**src/rtl/cdb_arbiter_pkg.sv**
```systemverilog
// Shared definitions for the common data bus arbiter.
//   NUM_CDB_SRC / CDB_BUF_DEPTH : default source count and per-source FIFO depth
//   PHYS_REG_W / CDB_DATA_W     : physical register tag and result value widths
//   FU_*_CDB_IDX                : fixed mapping of functional units onto arbiter sources
//   cdb_packet_t                : one broadcast on the common data bus
package cdb_arbiter_pkg;

  localparam int NUM_CDB_SRC   = 4;
  localparam int CDB_BUF_DEPTH = 2;
  localparam int PHYS_REG_W    = 7;
  localparam int CDB_DATA_W    = 64;

  localparam int FU_ALU0_CDB_IDX = 0;
  localparam int FU_ALU1_CDB_IDX = 1;
  localparam int FU_MULT_CDB_IDX = 2;
  localparam int FU_LD_CDB_IDX   = 3;

  typedef struct packed {
    logic                  valid;
    logic [PHYS_REG_W-1:0] tag;
    logic [CDB_DATA_W-1:0] value;
  } cdb_packet_t;

endpackage

```
**src/rtl/cdb_src_fifo.sv**
```systemverilog
// Per-source result FIFO feeding the CDB arbiter.
//   clock/reset : rising-edge clock, asynchronous active-low reset
//   squash      : empties the FIFO at the edge; beats push and pop
//   push/push_pkt : write one packet at the tail (caller gates with !full)
//   pop         : drop the head entry (caller gates with !empty)
//   head_pkt    : current head entry
//   full/empty  : decoded from registered count only
module cdb_src_fifo #(
  parameter int DEPTH = 2,
  parameter int PKT_W = 71
) (
  input  logic             clock,
  input  logic             reset,
  input  logic             squash,
  input  logic             push,
  input  logic [PKT_W-1:0] push_pkt,
  input  logic             pop,
  output logic [PKT_W-1:0] head_pkt,
  output logic             full,
  output logic             empty
);

  localparam int AW = $clog2(DEPTH);
  localparam int CW = AW + 1;
  localparam logic [CW-1:0] FULL_CNT = CW'(DEPTH);

  logic [PKT_W-1:0] r_mem [DEPTH];
  logic [AW-1:0]    r_head;
  logic [AW-1:0]    r_tail;
  logic [CW-1:0]    r_count;

  assign full     = (r_count == FULL_CNT);
  assign empty    = (r_count == '0);
  assign head_pkt = r_mem[r_head];

  // Storage needs no reset: entries are only observable through count.
  always_ff @(posedge clock) begin
    if (push && !squash) begin
      r_mem[r_tail] <= push_pkt;
    end
  end

  always_ff @(posedge clock or negedge reset) begin
    if (!reset) begin
      r_head  <= '0;
      r_tail  <= '0;
      r_count <= '0;
    end else if (squash) begin
      r_head  <= '0;
      r_tail  <= '0;
      r_count <= '0;
    end else begin
      if (push) r_tail <= r_tail + 1'b1;
      if (pop)  r_head <= r_head + 1'b1;
      if (push && !pop)      r_count <= r_count + 1'b1;
      else if (pop && !push) r_count <= r_count - 1'b1;
    end
  end

endmodule

```
**src/rtl/cdb_arbiter.sv**
```systemverilog
// Common data bus arbiter: buffers completed FU results per source and
// broadcasts one per cycle, chosen round-robin among non-empty sources.
//   clock/reset    : rising-edge clock, asynchronous active-low reset
//   squash         : flush all buffered results, suppress next broadcast
//   fu_done_*      : per-source completed result (valid, tag, value)
//   fu_stall       : per-source FIFO full; FU must hold its result
//   cdb_valid/tag/value/src : registered broadcast and granted source index
module cdb_arbiter
  import cdb_arbiter_pkg::*;
#(
  parameter int NUM_SRC   = NUM_CDB_SRC,
  parameter int BUF_DEPTH = CDB_BUF_DEPTH,
  parameter int DATA_W    = CDB_DATA_W,
  parameter int PHYS_W    = PHYS_REG_W,
  localparam int SRC_W    = (NUM_SRC > 1) ? $clog2(NUM_SRC) : 1
) (
  input  logic                           clock,
  input  logic                           reset,
  input  logic                           squash,
  input  logic [NUM_SRC-1:0]             fu_done_valid,
  input  logic [NUM_SRC-1:0][PHYS_W-1:0] fu_done_tag,
  input  logic [NUM_SRC-1:0][DATA_W-1:0] fu_done_value,
  output logic [NUM_SRC-1:0]             fu_stall,
  output logic                           cdb_valid,
  output logic [PHYS_W-1:0]              cdb_tag,
  output logic [DATA_W-1:0]              cdb_value,
  output logic [SRC_W-1:0]               cdb_src
);

  localparam int PKT_W = PHYS_W + DATA_W;

  logic [PKT_W-1:0]   w_head [NUM_SRC];
  logic [NUM_SRC-1:0] w_full;
  logic [NUM_SRC-1:0] w_empty;
  logic [NUM_SRC-1:0] w_pop;
  logic               w_gnt_valid;
  logic [SRC_W-1:0]   w_gnt_idx;
  logic [PKT_W-1:0]   w_gnt_pkt;
  logic [SRC_W-1:0]   r_rr_ptr;

  assign fu_stall = w_full;

  for (genvar i = 0; i < NUM_SRC; i++) begin : g_src
    cdb_src_fifo #(
      .DEPTH (BUF_DEPTH),
      .PKT_W (PKT_W)
    ) u_fifo (
      .clock    (clock),
      .reset    (reset),
      .squash   (squash),
      .push     (fu_done_valid[i] && !w_full[i]),
      .push_pkt ({fu_done_tag[i], fu_done_value[i]}),
      .pop      (w_pop[i]),
      .head_pkt (w_head[i]),
      .full     (w_full[i]),
      .empty    (w_empty[i])
    );
    assign w_pop[i] = w_gnt_valid && (w_gnt_idx == SRC_W'(i)) && !squash;
  end

  // Rotate the scan start to rr_ptr; first non-empty source wins.
  always_comb begin
    int unsigned v_idx;
    w_gnt_valid = 1'b0;
    w_gnt_idx   = '0;
    v_idx       = 0;
    for (int unsigned k = 0; k < NUM_SRC; k++) begin
      v_idx = (32'(r_rr_ptr) + k) % NUM_SRC;
      if (!w_gnt_valid && !w_empty[v_idx]) begin
        w_gnt_valid = 1'b1;
        w_gnt_idx   = SRC_W'(v_idx);
      end
    end
  end

  assign w_gnt_pkt = w_head[w_gnt_idx];

  always_ff @(posedge clock or negedge reset) begin
    if (!reset) begin
      r_rr_ptr  <= '0;
      cdb_valid <= 1'b0;
      cdb_tag   <= '0;
      cdb_value <= '0;
      cdb_src   <= '0;
    end else if (squash) begin
      cdb_valid <= 1'b0;
    end else if (w_gnt_valid) begin
      cdb_valid <= 1'b1;
      cdb_tag   <= w_gnt_pkt[PKT_W-1:DATA_W];
      cdb_value <= w_gnt_pkt[DATA_W-1:0];
      cdb_src   <= w_gnt_idx;
      r_rr_ptr  <= (w_gnt_idx == SRC_W'(NUM_SRC - 1)) ? '0 : w_gnt_idx + 1'b1;
    end else begin
      cdb_valid <= 1'b0;
    end
  end

endmodule

```
**config.mk**
```make
export PLATFORM = ihp-sg13g2
export DESIGN_NAME = cdb_arbiter
export DESIGN_NICKNAME = d
export VERILOG_FILES = /design/src/rtl/cdb_arbiter_pkg.sv /design/src/rtl/cdb_src_fifo.sv /design/src/rtl/cdb_arbiter.sv
export SDC_FILE = /design/constraint.sdc
export NUM_CORES = 1
export LEC_CHECK = 0
export BUFFER_PORTS_ARGS = -buffer_cell sg13g2_buf_2
export CORE_MARGIN = 30
export CORE_UTILIZATION = 40
export CTS_BUF_LIST = sg13g2_buf_8
export DETAILED_ROUTE_END_ITERATION = 8
export GPL_ROUTABILITY_DRIVEN = 0
export GPL_TIMING_DRIVEN = 0
export REMOVE_ABC_BUFFERS = 1
export SYNTH_ARGS = -nofsm -noshare
export SYNTH_HDL_FRONTEND = slang
export SYNTH_SLANG_ARGS = --single-unit
```
**constraint.sdc**
```tcl
create_clock -name clock -period 1.5 [get_ports clock]
set_input_delay 0.15 -clock clock [delete_from_list [all_inputs] [get_ports clock]]
set_output_delay 0.15 -clock clock [all_outputs]
set_load 0.02 [all_outputs]
```
**ihp-sg13g2_excerpts/config.mk**
```make
# From ihp-sg13g2/config.mk (excerpt)
# A value set with ?= is a default, which the design's own settings replace.
export DONT_USE_CELLS += \
sg13g2_lgcp_1 \
sg13g2_sighold \
sg13g2_slgcp_1 \
sg13g2_dfrbp_2
export CORE_MARGIN ?= 17.5
export PLACE_DENSITY ?= 0.65
export MIN_ROUTING_LAYER    ?= Metal2
export MAX_ROUTING_LAYER    ?= Metal5
```
**ihp-sg13g2_excerpts/tech.lef**
```lef
# From ihp-sg13g2/lef/sg13g2_tech.lef (excerpt)
LAYER Metal2
  TYPE ROUTING ;
  DIRECTION VERTICAL ;
  PITCH 0.48 ;
  WIDTH 0.20 ;
END Metal2
LAYER Metal3
  TYPE ROUTING ;
  DIRECTION HORIZONTAL ;
  PITCH 0.42 ;
  WIDTH 0.20 ;
END Metal3
LAYER Metal4
  TYPE ROUTING ;
  DIRECTION VERTICAL ;
  PITCH 0.48 ;
  WIDTH 0.20 ;
END Metal4
LAYER Metal5
  TYPE ROUTING ;
  DIRECTION HORIZONTAL ;
  PITCH 0.42 ;
  WIDTH 0.20 ;
END Metal5
# From ihp-sg13g2/lef/sg13g2_stdcell.lef (excerpt)
SITE CoreSite
  CLASS CORE ;
  SIZE 0.48 BY 3.78 ;
END CoreSite
```
**ihp-sg13g2_excerpts/setRC.tcl**
```tcl
# From ihp-sg13g2/setRC.tcl (excerpt)
# kohm/um and pF/um, for estimates until the routed wires are extracted.
set_layer_rc -layer Metal2 -resistance 2.53519E-03 -capacitance 1.69121E-04
set_layer_rc -layer Metal3 -resistance 1.54329E-03 -capacitance 1.82832E-04
set_layer_rc -layer Metal4 -resistance 6.31424E-04 -capacitance 1.66454E-04
set_layer_rc -layer Metal5 -resistance 6.84051E-04 -capacitance 8.57431E-05
set_wire_rc -signal -resistance 2.07259E-03 -capacitance 1.73072E-04
set_wire_rc -clock -resistance 2.48603E-03 -capacitance 1.44812E-04
```
**ihp-sg13g2_excerpts/cells.lib**
```liberty
/* Excerpt of the cell library that the flow read, with its values unchanged. Cells: for some kinds
   of gate, the type with the most instances after synthesis of run 1. Some cells of the worst setup
   path after synthesis of run 1 are included. Some of that path's arcs have their delay table, in
   full. The other tables are samples, cut to their first index points. Other cells, attributes and
   tables are omitted. */
/* ihp-sg13g2/lib/sg13g2_stdcell_typ_1p20V_25C.lib */
library (sg13g2_stdcell_typ_1p20V_25C) {
  delay_model : table_lookup;
  capacitive_load_unit (1,pf);
  leakage_power_unit : "1pW";
  time_unit : "1ns";
  voltage_unit : "1V";
  nom_temperature : 25;
  nom_voltage : 1.2;
  operating_conditions (sg13g2_stdcell_typ_1p20V_25C) {
    process : 1;
    temperature : 25;
    voltage : 1.2;
  }
  power_lut_template (POWER_7x7ds1) {
    variable_1 : input_transition_time;
    variable_2 : total_output_net_capacitance;
  }
  lu_table_template (TIMING_DELAY_7x7ds1) {
    variable_1 : input_net_transition;
    variable_2 : total_output_net_capacitance;
  }
  power_lut_template (passive_POWER_7x1ds1) {
    variable_1 : input_transition_time;
  }
  cell (sg13g2_a21oi_1) {
    area : 9.072;
    cell_leakage_power : 114.477;
    pin (Y) {
      direction : "output";
      function : "!((A1*A2)+B1)";
    }
    pin (A1) {
      direction : "input";
      capacitance : 0.00301392;
    }
    pin (A2) {
      direction : "input";
      capacitance : 0.00304949;
    }
    pin (B1) {
      direction : "input";
      capacitance : 0.00287829;
    }
  }
  cell (sg13g2_buf_8) {
    area : 23.5872;
    cell_leakage_power : 692.69;
    pin (X) {
      direction : "output";
      function : "A";
      timing () {
        related_pin : "A";
        timing_sense : positive_unate;
        timing_type : combinational;
        cell_fall (TIMING_DELAY_7x7ds1) {
          index_1 ("0.0186, 0.0966, 0.174, 0.3294, 0.6408, 1.263, 2.5074");
          index_2 ("0.001, 0.1872, 0.312, 0.5184, 0.864, 1.44, 2.4");
          values ( \
            "0.0630408, 0.128584, 0.164302, 0.222447, 0.319423, 0.480942, 0.749679", \
            "0.100198, 0.166951, 0.202729, 0.260967, 0.357986, 0.519298, 0.787991", \
            "0.124937, 0.193854, 0.229647, 0.287936, 0.384826, 0.546217, 0.814808", \
            "0.160674, 0.234479, 0.270332, 0.328381, 0.425315, 0.58644, 0.855168", \
            "0.209615, 0.292884, 0.329405, 0.386781, 0.483137, 0.643491, 0.912004", \
            "0.270826, 0.368124, 0.405768, 0.465241, 0.5607, 0.720198, 0.98756", \
            "0.347584, 0.465706, 0.509064, 0.569767, 0.666411, 0.82741, 1.09411" \
          );
        }
      }
    }
    pin (A) {
      direction : "input";
      capacitance : 0.00856578;
    }
  }
  cell (sg13g2_dfrbpq_1) {
    area : 48.9888;
    cell_leakage_power : 510.516;
    pin (Q) {
      direction : "output";
      function : "IQ";
    }
    pin (CLK) {
      direction : "input";
      capacitance : 0.00276968;
      internal_power () {
        rise_power (passive_POWER_7x1ds1) {
          index_1 ("0.0186, 0.0966, 0.174");
          values ( \
            "0.0110468, 0.0106605, 0.0106869" \
          );
        }
      }
    }
    pin (D) {
      direction : "input";
      capacitance : 0.00141962;
    }
    pin (RESET_B) {
      direction : "input";
      capacitance : 0.00508666;
    }
    ff (IQ,IQN) {
      clear : "RESET_B'";
      clocked_on : "CLK";
      next_state : "D";
    }
  }
  cell (sg13g2_mux2_1) {
    area : 18.144;
    cell_leakage_power : 246.339;
    pin (X) {
      direction : "output";
      function : "(!S*A0)+(S*A1)";
      internal_power () {
        related_pin : "S";
        rise_power (POWER_7x7ds1) {
          index_1 ("0.0186, 0.0966, 0.174");
          index_2 ("0.001, 0.0234, 0.039");
          values ( \
            "0.00907677, 0.00945737, 0.00948487", \
            "0.00898543, 0.00934673, 0.00940513", \
            "0.00895423, 0.00924473, 0.00930633" \
          );
        }
      }
    }
    pin (A0) {
      direction : "input";
      capacitance : 0.00278055;
    }
    pin (A1) {
      direction : "input";
      capacitance : 0.00288461;
    }
    pin (S) {
      direction : "input";
      capacitance : 0.00505031;
    }
  }
  cell (sg13g2_or2_1) {
    area : 9.072;
    pin (X) {
      direction : "output";
      function : "(A+B)";
      timing () {
        related_pin : "A";
        timing_sense : positive_unate;
        timing_type : combinational;
        cell_fall (TIMING_DELAY_7x7ds1) {
          index_1 ("0.0186, 0.0966, 0.174, 0.3294, 0.6408, 1.263, 2.5074");
          index_2 ("0.001, 0.0234, 0.039, 0.0648, 0.108, 0.18, 0.3");
          values ( \
            "0.0927283, 0.157376, 0.193404, 0.251186, 0.347438, 0.507274, 0.773598", \
            "0.122088, 0.187558, 0.223618, 0.281505, 0.377676, 0.537585, 0.803749", \
            "0.142595, 0.209748, 0.246085, 0.304107, 0.400403, 0.56034, 0.826462", \
            "0.172335, 0.242905, 0.279786, 0.338107, 0.434607, 0.594686, 0.861024", \
            "0.213307, 0.291009, 0.328787, 0.387454, 0.484162, 0.64445, 0.910705", \
            "0.26711, 0.357022, 0.396859, 0.456482, 0.553222, 0.713341, 0.979829", \
            "0.336375, 0.446058, 0.490839, 0.553883, 0.653295, 0.813734, 1.08136" \
          );
        }
      }
    }
    pin (A) {
      direction : "input";
      capacitance : 0.00246875;
    }
    pin (B) {
      direction : "input";
      capacitance : 0.00229712;
    }
  }
}
```
# == Word-level counts from Yosys, hierarchy flattened ==
# Memory sizes are Yosys's and may differ from the RTL's.
# Index checks and enable logic that the tools add are counted.
# word_totals
elab_cells,176
mem_bits_rw,568
n_memories,4
ff_bits,92
out_inout_bits,78
inputBits,291
romBits,0
latch_bits,0
# op_classes
eq_ne,7
n_mux,58
div_mod_pow,0
mul,0
n_lt_le_gt_ge,5
n_addsub,20
n_bitwise,2
n_shift,0
n_reduce_logical,63
# mem_list
memory,words,width,read_ports,rd_clocked_by_memory_dff,wr,line_no,source
g_src[0].u_fifo.r_mem,2,71,1,0,1,cdb_src_fifo.sv:27,logic [PKT_W-1:0] r_mem [DEPTH];
g_src[1].u_fifo.r_mem,2,71,1,0,1,cdb_src_fifo.sv:27,
g_src[2].u_fifo.r_mem,2,71,1,0,1,cdb_src_fifo.sv:27,
g_src[3].u_fifo.r_mem,2,71,1,0,1,cdb_src_fifo.sv:27,
# op_table
operator,n
$bmux W71 S2,1
$mux W71,2
$mux W1,34
$mux W2,17
$logic_and A1 B1 Y1,27
$logic_not A1 Y1,18
$reduce_bool A2 Y1,8
$add A2 B1 Y2 const B,6
$eq A2 B2 Y1 const B,6
$lt A2 B3 Y1 const B,4
$reduce_bool A3 Y1,4
$logic_not A2 Y1,5
$add A1 B1 Y1 const B,8
$bmux W1 S2,4
$sub A2 B1 Y2 const B,4
$add A2 B2 Y2 const B,2
$ge A3 B3 Y1 const B,1
$not A2 Y3,1
$eq A2 B1 Y1 const B,1
$reduce_and A2 Y1,1
$not A1 Y1,1

# == Depth between registers and ports, before layout ==
# Gate-level depths: netlist of run 1.
# logic_depth
word_depth,19
ltp_mapped,10
depth_no_buf,6

# == Hierarchy ==
# From an unflattened synthesis of run 1, not the netlist that was laid out.
# hier_totals
hier_cells,2630
area_unflattened_um2,60960.2
# by_module_without_submodules
mod,instances,area_each_um2,cells_per_inst,seq_area_each_um2
cdb_src_fifo at g_src[1].u_fifo ...,3,12065.7,404,7152.4
cdb_arbiter,1,12744.5,1015,3723.1
cdb_src_fifo at g_src[0].u_fifo,1,12018.5,403,7152.4

# == Worst setup path before layout of run 1 ==
# OpenSTA, ideal clock, no wires.
# synth_timing
path_type,register to register
start,reg g_src[1].u_fifo.r_count[0]
end,reg cdb_value[25]
t_required_ns,1.370
setup_time_ns,0.130
path_buffers,4
arrival_time_ns,1.092
synth_period_minus_slack_ns,1.222
slack_ns,0.278
stages_incl_launch_ff,11
cell_sequence,dfrbpq_1 buf_16 or2_1 buf_8 a22oi_1 and4_2 buf_16 buf_16 a21oi_2 o21ai_1 a22oi_1
# synth_via
elab_chain_cells,16
elab_cells_between_ends,30
cone_classes,19 x mux; 1 x bitwise; 10 x reduce/logical
# synth_lines
element,line_no,source
from (decl),cdb_src_fifo.sv:30,logic [CW-1:0] r_count;
from (signal assigned),cdb_src_fifo.sv:55,if (push && !pop) r_count <= r_count + 1'b1;
from (signal assigned),cdb_src_fifo.sv:56,else if (pop && !push) r_count <= r_count - 1'b1;
$logic_not A2 Y1 *,cdb_src_fifo.sv:33,assign empty = (r_count == '0);
$bmux W1 S2,cdb_arbiter.sv:69,if (!w_gnt_valid && !w_empty[v_idx]) begin
$mux W1 (not written as such),cdb_arbiter.sv:69,
$logic_not A1 Y1,cdb_arbiter.sv:69,
$logic_and A1 B1 Y1,cdb_arbiter.sv:69,
$mux W1,cdb_arbiter.sv:69,
$logic_not A1 Y1,cdb_arbiter.sv:69,
$logic_and A1 B1 Y1,cdb_arbiter.sv:69,
$mux W1,cdb_arbiter.sv:69,
$logic_not A1 Y1,cdb_arbiter.sv:69,
$logic_and A1 B1 Y1,cdb_arbiter.sv:69,
$mux W2,cdb_arbiter.sv:69,
$not A2 Y3 (not written as such),cdb_arbiter.sv:76,assign w_gnt_pkt = w_head[w_gnt_idx];
$bmux W71 S2,cdb_arbiter.sv:76,
$mux W71 (not written as such) (2 in a row),cdb_arbiter.sv:76,
to (signal assigned),cdb_arbiter.sv:90,cdb_value <= w_gnt_pkt[DATA_W-1:0];
to (decl),cdb_arbiter.sv:26,"output logic [DATA_W-1:0] cdb_value,"
# Every way passes the cells marked *; elsewhere a longest branch is shown, timed or not. The select of a mux whose other input is x is not followed.
# A chain may end at the register's enable or synchronous reset.

# == Worst setup path after layout of run 1 ==
# layout_timing
start,in squash
end,mem g_src[1].u_fifo.r_mem[0][65]
# layout_via
elab_chain_cells,4
# layout_lines
element,line_no,source
from (decl),cdb_arbiter.sv:19,"input logic squash,"
$logic_not A1 Y1,cdb_src_fifo.sv:38,if (push && !squash) begin
$logic_and A1 B1 Y1,cdb_src_fifo.sv:38,
$mux W1,cdb_src_fifo.sv:38,
$mux W1 (not written as such),cdb_src_fifo.sv:39,r_mem[r_tail] <= push_pkt;
to (decl),cdb_src_fifo.sv:27,
# Every way passes these cells.

# == Cells and area after synthesis of run 1, for the excerpt's cell types ==
# synth_cells_by_type
lib_cell,n,total_area_um2
mux2_1,757,13735.0
dfrbpq_1,660,32332.6
a21oi_1,135,1224.7
buf_8,92,2170.0
or2_1,5,45.4
types not in the excerpt (33),610,6989.9
all cells,2259,56497.6

# == Worst setup path after synthesis of run 1, arc by arc ==
# OpenSTA, ideal clock, no wires.
# synth_launch
path_type,register to register
launch_clk_at_ns,0.0000
# synth_arcs
lib_cell,arc,edges,input_slew_ns,load_pF,cell_delay_ns,out_arrival_ns
dfrbpq_1,CLK to Q,rise to fall,0.0000,0.0168,0.1839,0.1839
buf_16,A to X,fall to fall,0.0597,0.0236,0.0867,0.2706
or2_1,A to X,fall to fall,0.0218,0.0084,0.1154,0.3859
buf_8,A to X,fall to fall,0.0436,0.0177,0.0809,0.4668
a22oi_1,A2 to Y,fall to rise,0.0231,0.0057,0.0905,0.5573
and4_2,D to X,rise to rise,0.0902,0.0173,0.2297,0.7870
buf_16,A to X,rise to rise,0.0700,0.0699,0.0946,0.8816
buf_16,A to X,rise to rise,0.0333,0.0379,0.0704,0.9520
a21oi_2,A1 to Y,rise to fall,0.0241,0.0031,0.0426,0.9946
o21ai_1,B1 to Y,fall to rise,0.0360,0.0032,0.0395,1.0340
a22oi_1,B1 to Y,rise to fall,0.0707,0.0014,0.0585,1.0925
# synth_capture
arrival_time_ns,1.0925
t_required_ns,1.3700
slack_ns,0.2776

==> results of run 1 <==
-- power groups by stage --
stage                     registers (uW)  logic [uW]  clock network [uW]
after floorplan                    37400       12900                   0
after global placement             37400       17300                   0
after detailed placement           37200       19300                   0
after CTS                          37100       21900               10200
after global routing               37600       25500               10900
final                              37100       23600               10200
-- worst max-delay path by stage --
stage | slack, ns | cells after the start | end
global route | -0.07 | 10 | cdb_value[3]
CTS | -0.01 | 9 | g_src[3].u_fifo.r_mem[1][29]
finish | -0.05 | 10 | g_src[1].u_fifo.r_mem[0][65]
floorplan | -2.91 | 4 | g_src[0].u_fifo.r_mem[0][0]
detailed placement | -1.12 | 8 | g_src[0].u_fifo.r_mem[0][40]
global placement | -7.32 | 4 | g_src[2].u_fifo.r_mem[0][45]
-- cells in the final DEF (no fill, tap or decap), types with 71 or more instances in the layout --
cell,n
sg13g2_dfrbpq_1,649
sg13g2_nor2b_1,72
sg13g2_a21oi_1,113
sg13g2_inv_1,79
sg13g2_mux2_1,757
sg13g2_a221oi_1,71
sg13g2_buf_1,95
sg13g2_buf_2,421
sg13g2_a22oi_1,74
sg13g2_tiehi,568
sg13g2_buf_8,214
sg13g2_dlygate4sd3_1,291
-- through the flow --
stage | instance area (um^2) | instances | hold slack, ns | total power, uW
5_1_grt | 72900 | 3745 | 0.0489 | 74100
6_report | 72900 | 3745 | 0.173 | 70800
4_1_cts | 71300 | 3705 | 0.00200 | 69200
2_1_floorplan | 56800 | 2639 | 0.203 | 50300
3_3_place_gp | 60100 | 3007 | 0.273 | 54600
3_5_place_dp | 62000 | 3272 | 0.287 | 56600
-- per-layer routing --
layer	share of wire	routed length, um
Metal2	0.53	75900
Metal3	0.46	65800
Metal4	0.017	2420
Metal5	0	0
-- state kept, by name, indices dropped and copies added, names as in the netlist --
signal	count
cdb_tag	7
r_rr_ptr	2
cdb_value	64
g_src.u_fifo.r_head	4
g_src.u_fifo.r_mem	568
g_src.u_fifo.r_count	8
cdb_valid	1
g_src.u_fifo.r_tail	4
cdb_src	2
-- cells by family after synthesis --
group	count (synthesis)
AO/OA/AOI/OAI	354
XOR/XNOR	15
buffers and inverters	268
flip-flops	660
multiplexers	784
other	1
AND/OR/NAND/NOR	177
-- layout make-up --
type                    count  area, um^2
clock inverters             3        18.1
fillers                  7435       67600
multi-input cells        1330       20000
tie cells                 568        4120
inverters                  81         448
flip-flops and latches    660       32400
clock buffers             113        2670
repair buffers            990       13200
-- what timing repair did --
| action | in CTS | in global routing |
|---|---|---|
| pin swaps | 18 | 34 |
| hold buffers | 285 | 6 |
| endpoints found under the hold margin | 569 | 10 |
| setup endpoints to repair | 638 | 405 |
| setup buffers | 41 | 37 |
| resized for setup | 379 | 168 |
-- critical path: cells and delay by family --
kind	cells	cell delay, ns
buffers and inverters	8	1.36
AND/OR/NAND/NOR	1	0.14
multiplexers	1	0.18
==> Flow_metrics.wiki, run 1 <==
{| class="wikitable"
! Metric !! Value
|-
| Outcome || complete, but fails checks
|-
| Violations in the final reports || max-fanout violations, negative setup slack
|-
| Clk root buf || sg13g2_buf_8
|-
| Transition time at the pin with the least slew margin || 0.444 ns
|-
| Number of maximum-capacitance constraint violations || 0
|-
| Worst Setup Path Type || in -> reg
|-
| End-of-flow core utilization || 0.519
|-
| Share of the synthesized area in compound gates (AO/OA/AOI/OAI) || 0.0676
|-
| Via count of the routed design || approximately 21000
|-
| Number of detailed-route iterations in the first pass || 4
|-
| Relative slew slack || 0.823
|-
| Comb pwr share || 0.333
|-
| Number of antenna violations at the first check in global routing || 0
|-
| Most common library cells after synthesis || sg13g2_mux2_1, sg13g2_dfrbpq_1, sg13g2_a21oi_1
|-
| Data required time of the worst path || 1.78 ns
|-
| Clock Skew || between 0.02 and 0.025 ns
|-
| Synthesis Warnings || 1
|-
| Clk slew on worst S/H paths || roughly 0.03 ns
|-
| H-Tree Level Count || 4
|-
| Ordered cell list for the critical path || buf_2 -> dlygate4sd3_1 -> buf_1 -> buf_1 -> nor3_2 -> buf_8 -> buf_4 -> buf_8 -> buf_4 -> mux2_1
|-
| Maximum fanout count along the critical path || 8
|-
| Placeable Area || 0.140 mm^2
|-
| Flops & latches, synth || between 600 and 700
|-
| Origin of the worst setup path || squash
|-
| Share of the synthesized netlist area taken by xor and xnor gates || 0.00385
|-
| Pins over their fanout limit || 1
|-
| Count of cells along the worst register-to-register path || 11
|-
| Internal portion of total power || between 50000 and 60000 uW
|-
| Worst R2R Setup Slack || approximately 0.05 ns
|-
| Biggest cell delay along the critical path || ~0.4 ns
|-
| Largest cells by area after synthesis || sg13g2_dfrbpq_1, sg13g2_mux2_1, sg13g2_buf_8
|-
| Inserted Clock Buffers || 100
|-
| Vias in the first global route || roughly 23000
|-
| Register area share after synthesis || 0.572
|-
| Final critical delay including setup and external delays || 1.55 ns
|-
| Most common cell in the synthesized netlist || sg13g2_mux2_1
|-
| Total leakage power || approximately 4.8 uW
|-
| Period utilization || 1.03
|-
| Total power divided by cell area || slightly below 1000 mW/mm^2
|-
| Number of standard cells after synthesis || 2259
|-
| Largest family of logic cells by synthesized area || multiplexers
|-
| Worst flop-to-flop path endpoint || cdb_tag[1]
|-
| Maximum number of buffers from clock root to sink || 3
|-
| Leading register cell type out of synthesis || sg13g2_dfrbpq_1
|-
| Die height || 436 um
|-
| Detailed Route Iter0 Violations || ~930
|-
| Category of the worst setup path launch point || input pin
|-
| Total overflow reported by the global router || 0
|-
| DRC errors left || 0
|-
| Largest net degree at the start of global routing || 17
|-
| # port buffers || about 370
|-
| Vias per inst || 5.64
|-
| Relative contribution of sequential cells to total power || 0.524
|-
| Sw power || ~18000 uW
|-
| Global-route wire length before repair || approximately 200000 um
|-
| TritonCTS Sinks || 660
|-
| Ports placed on the boundary || 369
|-
| Avg Synthesized Cell Area || between 20 and 30 um^2
|-
| Fmax achieved || roughly 0.65 GHz
|-
| Share of cell area taken by muxes after synthesis || 0.253
|-
| Total routing resource utilization after global routing || 0.0964
|-
| Metal4 GRT Util || 0.00279
|-
| Growth of design area from synthesis to finish || 29.0%
|-
| Area of the mapped netlist || about 0.057 mm^2
|-
| Worst reg2reg startpoint || g_src[3].u_fifo.r_count[0]
|-
| HPWL after detailed placement || between 100000 and 150000 um
|-
| Critical-path cell with the highest stage delay || sg13g2_dlygate4sd3_1
|-
| Layout cell share with drive strength beyond 1 || 0.218
|-
| Post-detailed-route count of antenna-violating nets || 0
|-
| Type of the tightest min-delay check || in -> async
|-
| WP data arrival || around 1.8 ns
|-
| Place WS || -1.12 ns
|-
| Std-Cell Rows || 99
|-
| Category of the worst setup path capture point || flip-flop
|-
| Simple-gate area share of the yosys netlist || 0.0274
|-
| Insertion delay of the later-clocked pin in the worst-skew pair || ~0.41 ns
|-
| Switching Share || 0.256
|-
| Global route hottest layer || Metal2
|-
| Final hold violation count || 0
|-
| Cell type with the highest aggregate area in the netlist || sg13g2_dfrbpq_1
|-
| Top cell type's share of synthesized area || 0.572
|-
| Clock tree from TritonCTS || done
|-
| Clk pwr share || 0.143
|-
| DR WL/cell || between 30 and 40 um
|-
| Post-Route WL || 144000 um
|-
| Initial core utilization || 0.402
|-
| Routing usage on Metal3 || 0.162
|-
| Final Max Slew Viols || 0
|-
| Tap cells || 0
|-
| Cell variety after synth || 38
|-
| Post-route setup TNS || -0.509 ns
|-
| Die X-Extent || 436 um
|-
| Max rail drop VDD || 16.8 mV
|-
| Layout net count || 4022
|-
| Final setup violation count || 20
|-
| Metal2 usage || 0.227
|-
| Antenna diodes || 0
|-
| Least setup slack across all paths after layout || -0.0480 ns
|-
| Area of the die || about 0.19 mm^2
|-
| RSZ-0062 raised after global routing || yes
|}
Power figures use the tool's default switching activity.
==> run 2, diff against run 1 <==
--- a/config.mk
+++ b/config.mk
@@ -8,7 +8,7 @@
 export BUFFER_PORTS_ARGS = -buffer_cell sg13g2_buf_2
 export CORE_MARGIN = 30
 export CORE_UTILIZATION = 40
-export CTS_BUF_LIST = sg13g2_buf_8
+export CTS_BUF_LIST = sg13g2_buf_4
 export DETAILED_ROUTE_END_ITERATION = 8
 export GPL_ROUTABILITY_DRIVEN = 0
 export GPL_TIMING_DRIVEN = 0
==> constraint.sdc (replaced) <==
create_clock -name clock -period 1.55 [get_ports clock]
set_input_delay 0.155 -clock clock [delete_from_list [all_inputs] [get_ports clock]]
set_output_delay 0.155 -clock clock [all_outputs]
set_load 0.02 [all_outputs]
==> run 2 against run 1 <==
The run ends with max-fanout violations unresolved. Non-clock buffer count up 85. Cell count rose by 5.2%. Core utilization increased by 1.1 points. Worst setup slack improved by 0.11 ns. Critical path type is now reg -> reg. Critical endpoint is now cdb_value[57]. Largest power group unchanged.
==> Flow_metrics.wiki, run 2 (synthesized netlist as in run 1, its figures left out) <==
{| class="wikitable"
! Metric !! Value
|-
| Outcome || complete, but fails checks
|-
| Violations in the final reports || max-fanout violations
|-
| Total power of the final layout || 67000 uW
|-
| Register with the most flip-flops || g_src.u_fifo.r_mem
|-
| Category of the worst setup path launch point || flip-flop
|-
| Final non-filler cell total || 3938
|-
| Most common cell after layout, fill and taps aside || sg13g2_mux2_1
|-
| Final hold violation count || 0
|-
| H-Tree Level Count || 5
|-
| DRC errors left || 0
|-
| DR WL/cell || ~38 um
|-
| Clk slew on worst S/H paths || 0.05 ns
|-
| Number of maximum-capacitance constraint violations || 0
|-
| Placed Cells incl. Taps || roughly 3300
|-
| Total overflow reported by the global router || 0
|-
| TritonCTS Sinks || between 600 and 700
|-
| Period utilization || 0.961
|-
| Growth of design area from synthesis to finish || 31.6%
|-
| Number of antenna violations at the first check in global routing || 0
|-
| Post-route setup TNS || 0 ns
|-
| Total leakage power || approximately 4.8 uW
|-
| Vias in the first global route || between 20000 and 25000
|-
| Layout net count || around 4200
|-
| Largest net degree at the start of global routing || 17
|-
| Clock tree from TritonCTS || done
|-
| Clock Skew || between 0.03 and 0.04 ns
|-
| Vias per inst || about 5.6
|-
| # port buffers || 368
|-
| Total power divided by cell area || ~900 mW/mm^2
|-
| Type of the tightest min-delay check || in -> reg
|-
| Relative slew slack || 0.824
|-
| Global-route wire length before repair || around 200000 um
|-
| Max rail drop VDD || around 24 mV
|-
| Final Max Slew Viols || 0
|-
| Layout cell share with drive strength beyond 1 || 0.223
|-
| Category of the worst setup path capture point || flip-flop
|-
| Antenna diodes || 0
|-
| Area of the die || 0.190 mm^2
|-
| Inserted Clock Buffers || around 170
|-
| Maximum fanout count along the critical path || 8
|-
| Post-Route WL || about 150000 um
|-
| Detailed Route Iter0 Violations || 1039
|-
| Post-detailed-route count of antenna-violating nets || 0
|-
| Std-Cell Rows || slightly below 100
|-
| Placeable Area || 0.140 mm^2
|-
| Most frequent cells in the layout || sg13g2_mux2_1, sg13g2_dfrbpq_1, sg13g2_tiehi, sg13g2_buf_2, sg13g2_dlygate4sd3_1
|-
| Fmax achieved || ~0.67 GHz
|-
| Clk root buf || sg13g2_buf_4
|-
| Via count of the routed design || between 20000 and 25000
|-
| WP data arrival || 1.94 ns
|-
| Transition time at the pin with the least slew margin || ~0.44 ns
|-
| Final critical delay including setup and external delays || approximately 1.5 ns
|-
| Die height || 436 um
|-
| RSZ-0062 raised after global routing || yes
|-
| Pins over their fanout limit || 1
|-
| Ports placed on the boundary || ~370
|-
| Die X-Extent || around 440 um
|-
| Total routing resource utilization after global routing || 0.0967
|-
| Worst R2R Setup Slack || slightly above 0.06 ns
|-
| Insertion delay of the later-clocked pin in the worst-skew pair || between 0.6 and 0.7 ns
|-
| Tap cells || 0
|-
| Worst Setup Path Type || reg -> reg
|-
| Data required time of the worst path || approximately 2.0 ns
|-
| Number of detailed-route iterations in the first pass || 5
|-
| Leading registers by flop count || g_src.u_fifo.r_mem x568, cdb_value x64, g_src.u_fifo.r_count x8
|-
| Initial core utilization || 0.402
|-
| HPWL after detailed placement || approximately 110000 um
|-
| Flip-flop count of the largest register after layout || around 570
|-
| Final setup violation count || 0
|-
| Maximum number of buffers from clock root to sink || 4
|}
==> run 2: cell types whose count changed in the layout (fill, tap and decap cells not counted), sizes merged <==
cell,previous run,this run
buf,812,854
dlygate4sd3,291,398
inv,84,128
==> run 2: cell type report <==
cell class / count / area [um^2]
Clock inverter: 47 / 281
Fill cell: 7302 / 66100
Multi-Input combinational cell: 1330 / 20000
Clock buffer: 177 / 2570
Inverter: 81 / 446
Sequential cell: 660 / 32400
Tie cell: 568 / 4120
Timing Repair Buffer: 1075 / 14600
==> run 2: report_power, final <==
group	internal, uW	total [uW]	switching [uW]
logic	12000	22300	10400
clock network	4300	8780	4470
registers	33200	35900	2620
total	49500	67000	17400
==> run 2: routing by layer <==
| layer | part of all wire | up-vias | track usage | wire (um) |
|---|---|---|---|---|
| Metal1 | - | 11400 | - | - |
| Metal2 | 0.53 | 10300 | 0.229 | 78600 |
| Metal3 | 0.45 | 339 | 0.163 | 66900 |
| Metal4 | 0.019 | 7 | 0.00119 | 2840 |
| Metal5 | 0.00020 | - | 0 | 29 |
==> run 2: worst max-delay path, cell delays in order (launching register included) <==
cell	delay [ns]
sg13g2_dfrbpq_2	0.20
sg13g2_buf_8	0.08
sg13g2_or4_1	0.23
sg13g2_a21oi_2	0.09
sg13g2_a21oi_2	0.04
sg13g2_o21ai_1	0.14
sg13g2_buf_4	0.14
sg13g2_buf_4	0.13
sg13g2_buf_8	0.11
sg13g2_a221oi_1	0.08
sg13g2_a22oi_1	0.10
==> run 2: path summary, 6_finish.rpt <==
| kind | startpoint | endpoint | cells past startpoint |
|---|---|---|---|
| setup / recovery | g_src[2].u_fifo.r_count[0] | cdb_value[57] | 10 |
| hold / removal | fu_done_value[23] | g_src[0].u_fifo.r_mem[0][23] | 3 |
| setup reg to reg | g_src[2].u_fifo.r_count[0] | cdb_value[57] | 10 |
| hold reg to reg | cdb_value[12] | cdb_value[12] | 2 |
| max in group asynchronous | reset | cdb_value[26] | 5 |
| min in group asynchronous | reset | cdb_value[47] | 3 |
==> run 2: per-stage QoR <==
step / utilization / area (um^2) / setup slack (ns) / hold WS [ns]
2_1_floorplan: - / 56800 / -2.86 / 0.208
3_3_place_gp: 0.428 / 60100 / -7.27 / 0.273
3_5_place_dp: 0.442 / 62000 / -1.07 / 0.287
4_1_cts: 0.507 / 71100 / -0.0149 / 0.0311
5_1_grt: 0.529 / 74400 / -0.0110 / -0.00790
6_report: 0.529 / 74400 / 0.0605 / 0.134
==> run 2: timing repair <==
item | in CTS | in global routing
setup buffers | 26 | 26
endpoints found under the setup margin | 637 | 388
pin swaps | 13 | 35
hold endpoints to repair | 584 | 196
gates resized for setup | 345 | 163
hold buffers | 290 | 108
==> run 3, diff against run 2 <==
--- a/config.mk
+++ b/config.mk
@@ -7,11 +7,12 @@
 export LEC_CHECK = 0
 export BUFFER_PORTS_ARGS = -buffer_cell sg13g2_buf_2
 export CORE_MARGIN = 30
-export CORE_UTILIZATION = 40
+export CORE_UTILIZATION = 45
 export CTS_BUF_LIST = sg13g2_buf_4
 export DETAILED_ROUTE_END_ITERATION = 8
 export GPL_ROUTABILITY_DRIVEN = 0
 export GPL_TIMING_DRIVEN = 0
+export PLACE_DENSITY = 0.66
 export REMOVE_ABC_BUFFERS = 1
 export SYNTH_ARGS = -nofsm -noshare
 export SYNTH_HDL_FRONTEND = slang
==> run 3 against run 2 <==
The flow finishes with violations (max-fanout violations, negative setup slack). Maximum frequency fell by 5.3%. Final area is 3.1% lower. Global-route usage up 1.1 points. Worst setup slack lost 0.084 ns. Routed wire length shrank 2.0%. Register-to-register slack got worse by 0.08 ns. Power down 0.43%.
==> Flow_metrics.wiki, run 3 (synthesized netlist as in run 1, its figures left out) <==
{| class="wikitable"
! Metric !! Value
|-
| Most common cell on crit path || sg13g2_buf_16
|-
| Most common cell after layout, fill and taps aside || sg13g2_mux2_1
|-
| Clock tree from TritonCTS || done
|-
| Final Instance Area || between 0.07 and 0.08 mm^2
|-
| RSZ-0062 raised after global routing || yes
|-
| Clk pwr share || 0.132
|-
| Final Max Slew Viols || 0
|-
| HPWL after detailed placement || 111000 um
|-
| Critical-path cell with the highest stage delay || sg13g2_or4_1
|-
| DR WL/cell || between 30 and 40 um
|-
| Final non-filler cell total || roughly 3800
|-
| Fmax achieved || around 0.64 GHz
|-
| Biggest cell delay along the critical path || ~0.24 ns
|-
| Total power divided by cell area || 925 mW/mm^2
|-
| H-Tree Level Count || 5
|-
| Number of detailed-route iterations in the first pass || 5
|-
| Largest net degree at the start of global routing || 17
|-
| Inserted Clock Buffers || about 170
|-
| Worst Setup Path Type || reg -> reg
|-
| Sw power || ~18000 uW
|-
| Switching Share || 0.263
|-
| Tap cells || 0
|-
| Register with the most flip-flops || g_src.u_fifo.r_mem
|-
| Die X-Extent || a little over 400 um
|-
| Antenna diodes || 0
|-
| Detailed Route Iter0 Violations || around 1200
|-
| Area of the die || ~0.17 mm^2
|-
| Clock Skew || 0.0355 ns
|-
| Max rail drop VDD || around 16 mV
|-
| Period utilization || 1.02
|-
| Filler instances || between 6000 and 7000
|-
| Routed length on Metal4 || 3440 um
|-
| Category of the worst setup path launch point || flip-flop
|-
| # port buffers || 368
|-
| Length of routed wiring on Metal2 || a little under 80000 um
|-
| Violations in the final reports || max-fanout violations, negative setup slack
|-
| Global-route wire length before repair || just over 200000 um
|-
| Clk slew on worst S/H paths || 0.05 ns
|-
| Post-Route WL || between 100000 and 150000 um
|-
| Type of the tightest min-delay check || in -> reg
|-
| Vias in the first global route || ~24000
|-
| Initial core utilization || 0.454
|-
| Total overflow reported by the global router || 0
|-
| Least setup slack across all paths after layout || -0.0233 ns
|-
| Insertion delay of the later-clocked pin in the worst-skew pair || around 0.61 ns
|-
| Clk root buf || sg13g2_buf_4
|-
| Total leakage power || approximately 3.9 uW
|-
| Dpl cell area || roughly 0.062 mm^2
|-
| TritonCTS Sinks || 660
|-
| Die height || a little over 400 um
|-
| Vias per inst || 5.78
|-
| WP data arrival || between 2 and 2.5 ns
|-
| Final setup violation count || 3
|-
| Relative contribution of sequential cells to total power || 0.539
|-
| Std-Cell Rows || 93
|-
| Relative slew slack || 0.830
|-
| Growth of design area from synthesis to finish || 27.6%
|-
| Post-detailed-route count of antenna-violating nets || 0
|-
| Layout net count || around 4100
|-
| Placed Cells incl. Taps || roughly 3300
|-
| Pins over their fanout limit || 1
|-
| Number of antenna violations at the first check in global routing || 1
|-
| Via count of the routed design || 22200
|-
| Ports placed on the boundary || roughly 370
|-
| Comb pwr share || 0.329
|-
| Ordered cell list for the critical path || buf_8 -> or4_1 -> a21oi_2 -> a21oi_2 -> o21ai_1 -> buf_8 -> buf_16 -> buf_16 -> buf_16 -> a221oi_1 -> a22oi_1
|-
| Outcome || complete, but fails checks
|-
| Flip-flop count of the largest register after layout || roughly 570
|-
| Leading registers by flop count || g_src.u_fifo.r_mem x568, cdb_value x64, g_src.u_fifo.r_count x8
|-
| Final hold violation count || 0
|-
| Layout cell share with drive strength beyond 1 || 0.224
|-
| Maximum number of buffers from clock root to sink || 4
|-
| Internal portion of total power || just under 50000 uW
|-
| Number of maximum-capacitance constraint violations || 0
|-
| Category of the worst setup path capture point || flip-flop
|-
| Data required time of the worst path || about 2 ns
|-
| DRC errors left || 0
|-
| Total routing resource utilization after global routing || 0.108
|-
| Maximum fanout count along the critical path || 8
|-
| Placeable Area || around 0.12 mm^2
|-
| Final critical delay including setup and external delays || about 1.6 ns
|-
| Transition time at the pin with the least slew margin || roughly 0.43 ns
|-
| Worst-case hold slack || approximately 0.12 ns
|-
| Most frequent cells in the layout || sg13g2_mux2_1, sg13g2_dfrbpq_1, sg13g2_tiehi, sg13g2_buf_2, sg13g2_dlygate4sd3_1
|-
| Metal3 WL || 64400 um
|}
==> run 3: changes by cell type in the layout (fill, tap and decap cells not counted), moves of 4 or more <==
cell                  previous run  this run
sg13g2_buf_2                   422       443
sg13g2_inv_1                   115       119
sg13g2_buf_8                    85        72
sg13g2_a21oi_2                  26        16
sg13g2_a21oi_1                 124       134
sg13g2_buf_16                   13         5
sg13g2_nor2_2                   16         9
sg13g2_dlygate4sd3_1           398       291
sg13g2_nor2_1                   43        50
sg13g2_buf_4                   249       245
==> run 3: worst max-delay path, delay by kind of cell, from the launching register on <==
family / cells / cell delay (ns)
buf+inv: 5 / 0.48
flops: 1 / 0.20
compound gates: 5 / 0.51
simple gates: 1 / 0.24
==> run 3: stage by stage <==
| stage | setup TNS (ns) | worst slack [ns] | total power (uW) | utilization |
|---|---|---|---|---|
| final | -0.0416 | -0.0233 | 66700 | 0.580 |
| after global routing | -0.882 | -0.0762 | 69600 | 0.580 |
| after CTS | -0.00680 | -0.00390 | 65500 | 0.572 |
| after detailed placement | -353.31 | -1.14 | 54800 | 0.499 |
| after global placement | -2851.47 | -6.87 | 53300 | 0.483 |
| after floorplan | -1119.96 | -2.86 | 48700 | - |
==> run 3: power by group through the flow <==
stage	Combinational, uW	Clock (uW)	Sequential (uW)
floorplan	12400	0	36200
CTS	20800	8780	35900
detailed placement	18700	0	36100
global route	23600	9550	36500
finish	21900	8790	36000
global placement	17100	0	36200
==> run 3: final timing paths <==
path                       slack [ns]  depth (start not counted)                       start                           end
max                             -0.02                         11  g_src[2].u_fifo.r_count[0]                 cdb_value[42]
min                              0.12                          3          fu_done_value[216]  g_src[3].u_fifo.r_mem[1][24]
max reg2reg                     -0.02                         11  g_src[2].u_fifo.r_count[0]                 cdb_value[42]
min reg2reg                      0.30                          2                  cdb_src[1]                    cdb_src[1]
max in group asynchronous        0.15                          5                       reset                  cdb_value[3]
min in group asynchronous        0.40                          3                       reset    g_src[3].u_fifo.r_count[1]
==> run 3: what timing repair did <==
item | 4_1_cts | 5_1_grt
resized for setup | 336 | 109
hold endpoints to repair | 584 | 0
hold buffers | 291 | 0
setup buffers | 25 | 32
setup endpoints to repair | 626 | 327
pin swaps | 16 | 29
==> run 3: layout make-up <==
cell class,count,area (um^2),area share
clock inverter,55,336,0.00466
clock buffer,177,2570,0.0356
inverter,81,446,0.00619
sequential,660,32300,0.449
multi-input combinational,1330,19900,0.277
tie,568,4120,0.0572
timing repair buffer,966,12300,0.171
==> run 3: metal layers <==
layer	track usage	vias up	part of all wire
Metal4	0.00262	8	0.024
Metal1	-	11200	-
Metal3	0.175	429	0.44
Metal2	0.262	10600	0.53
Metal5	0	-	0.00018
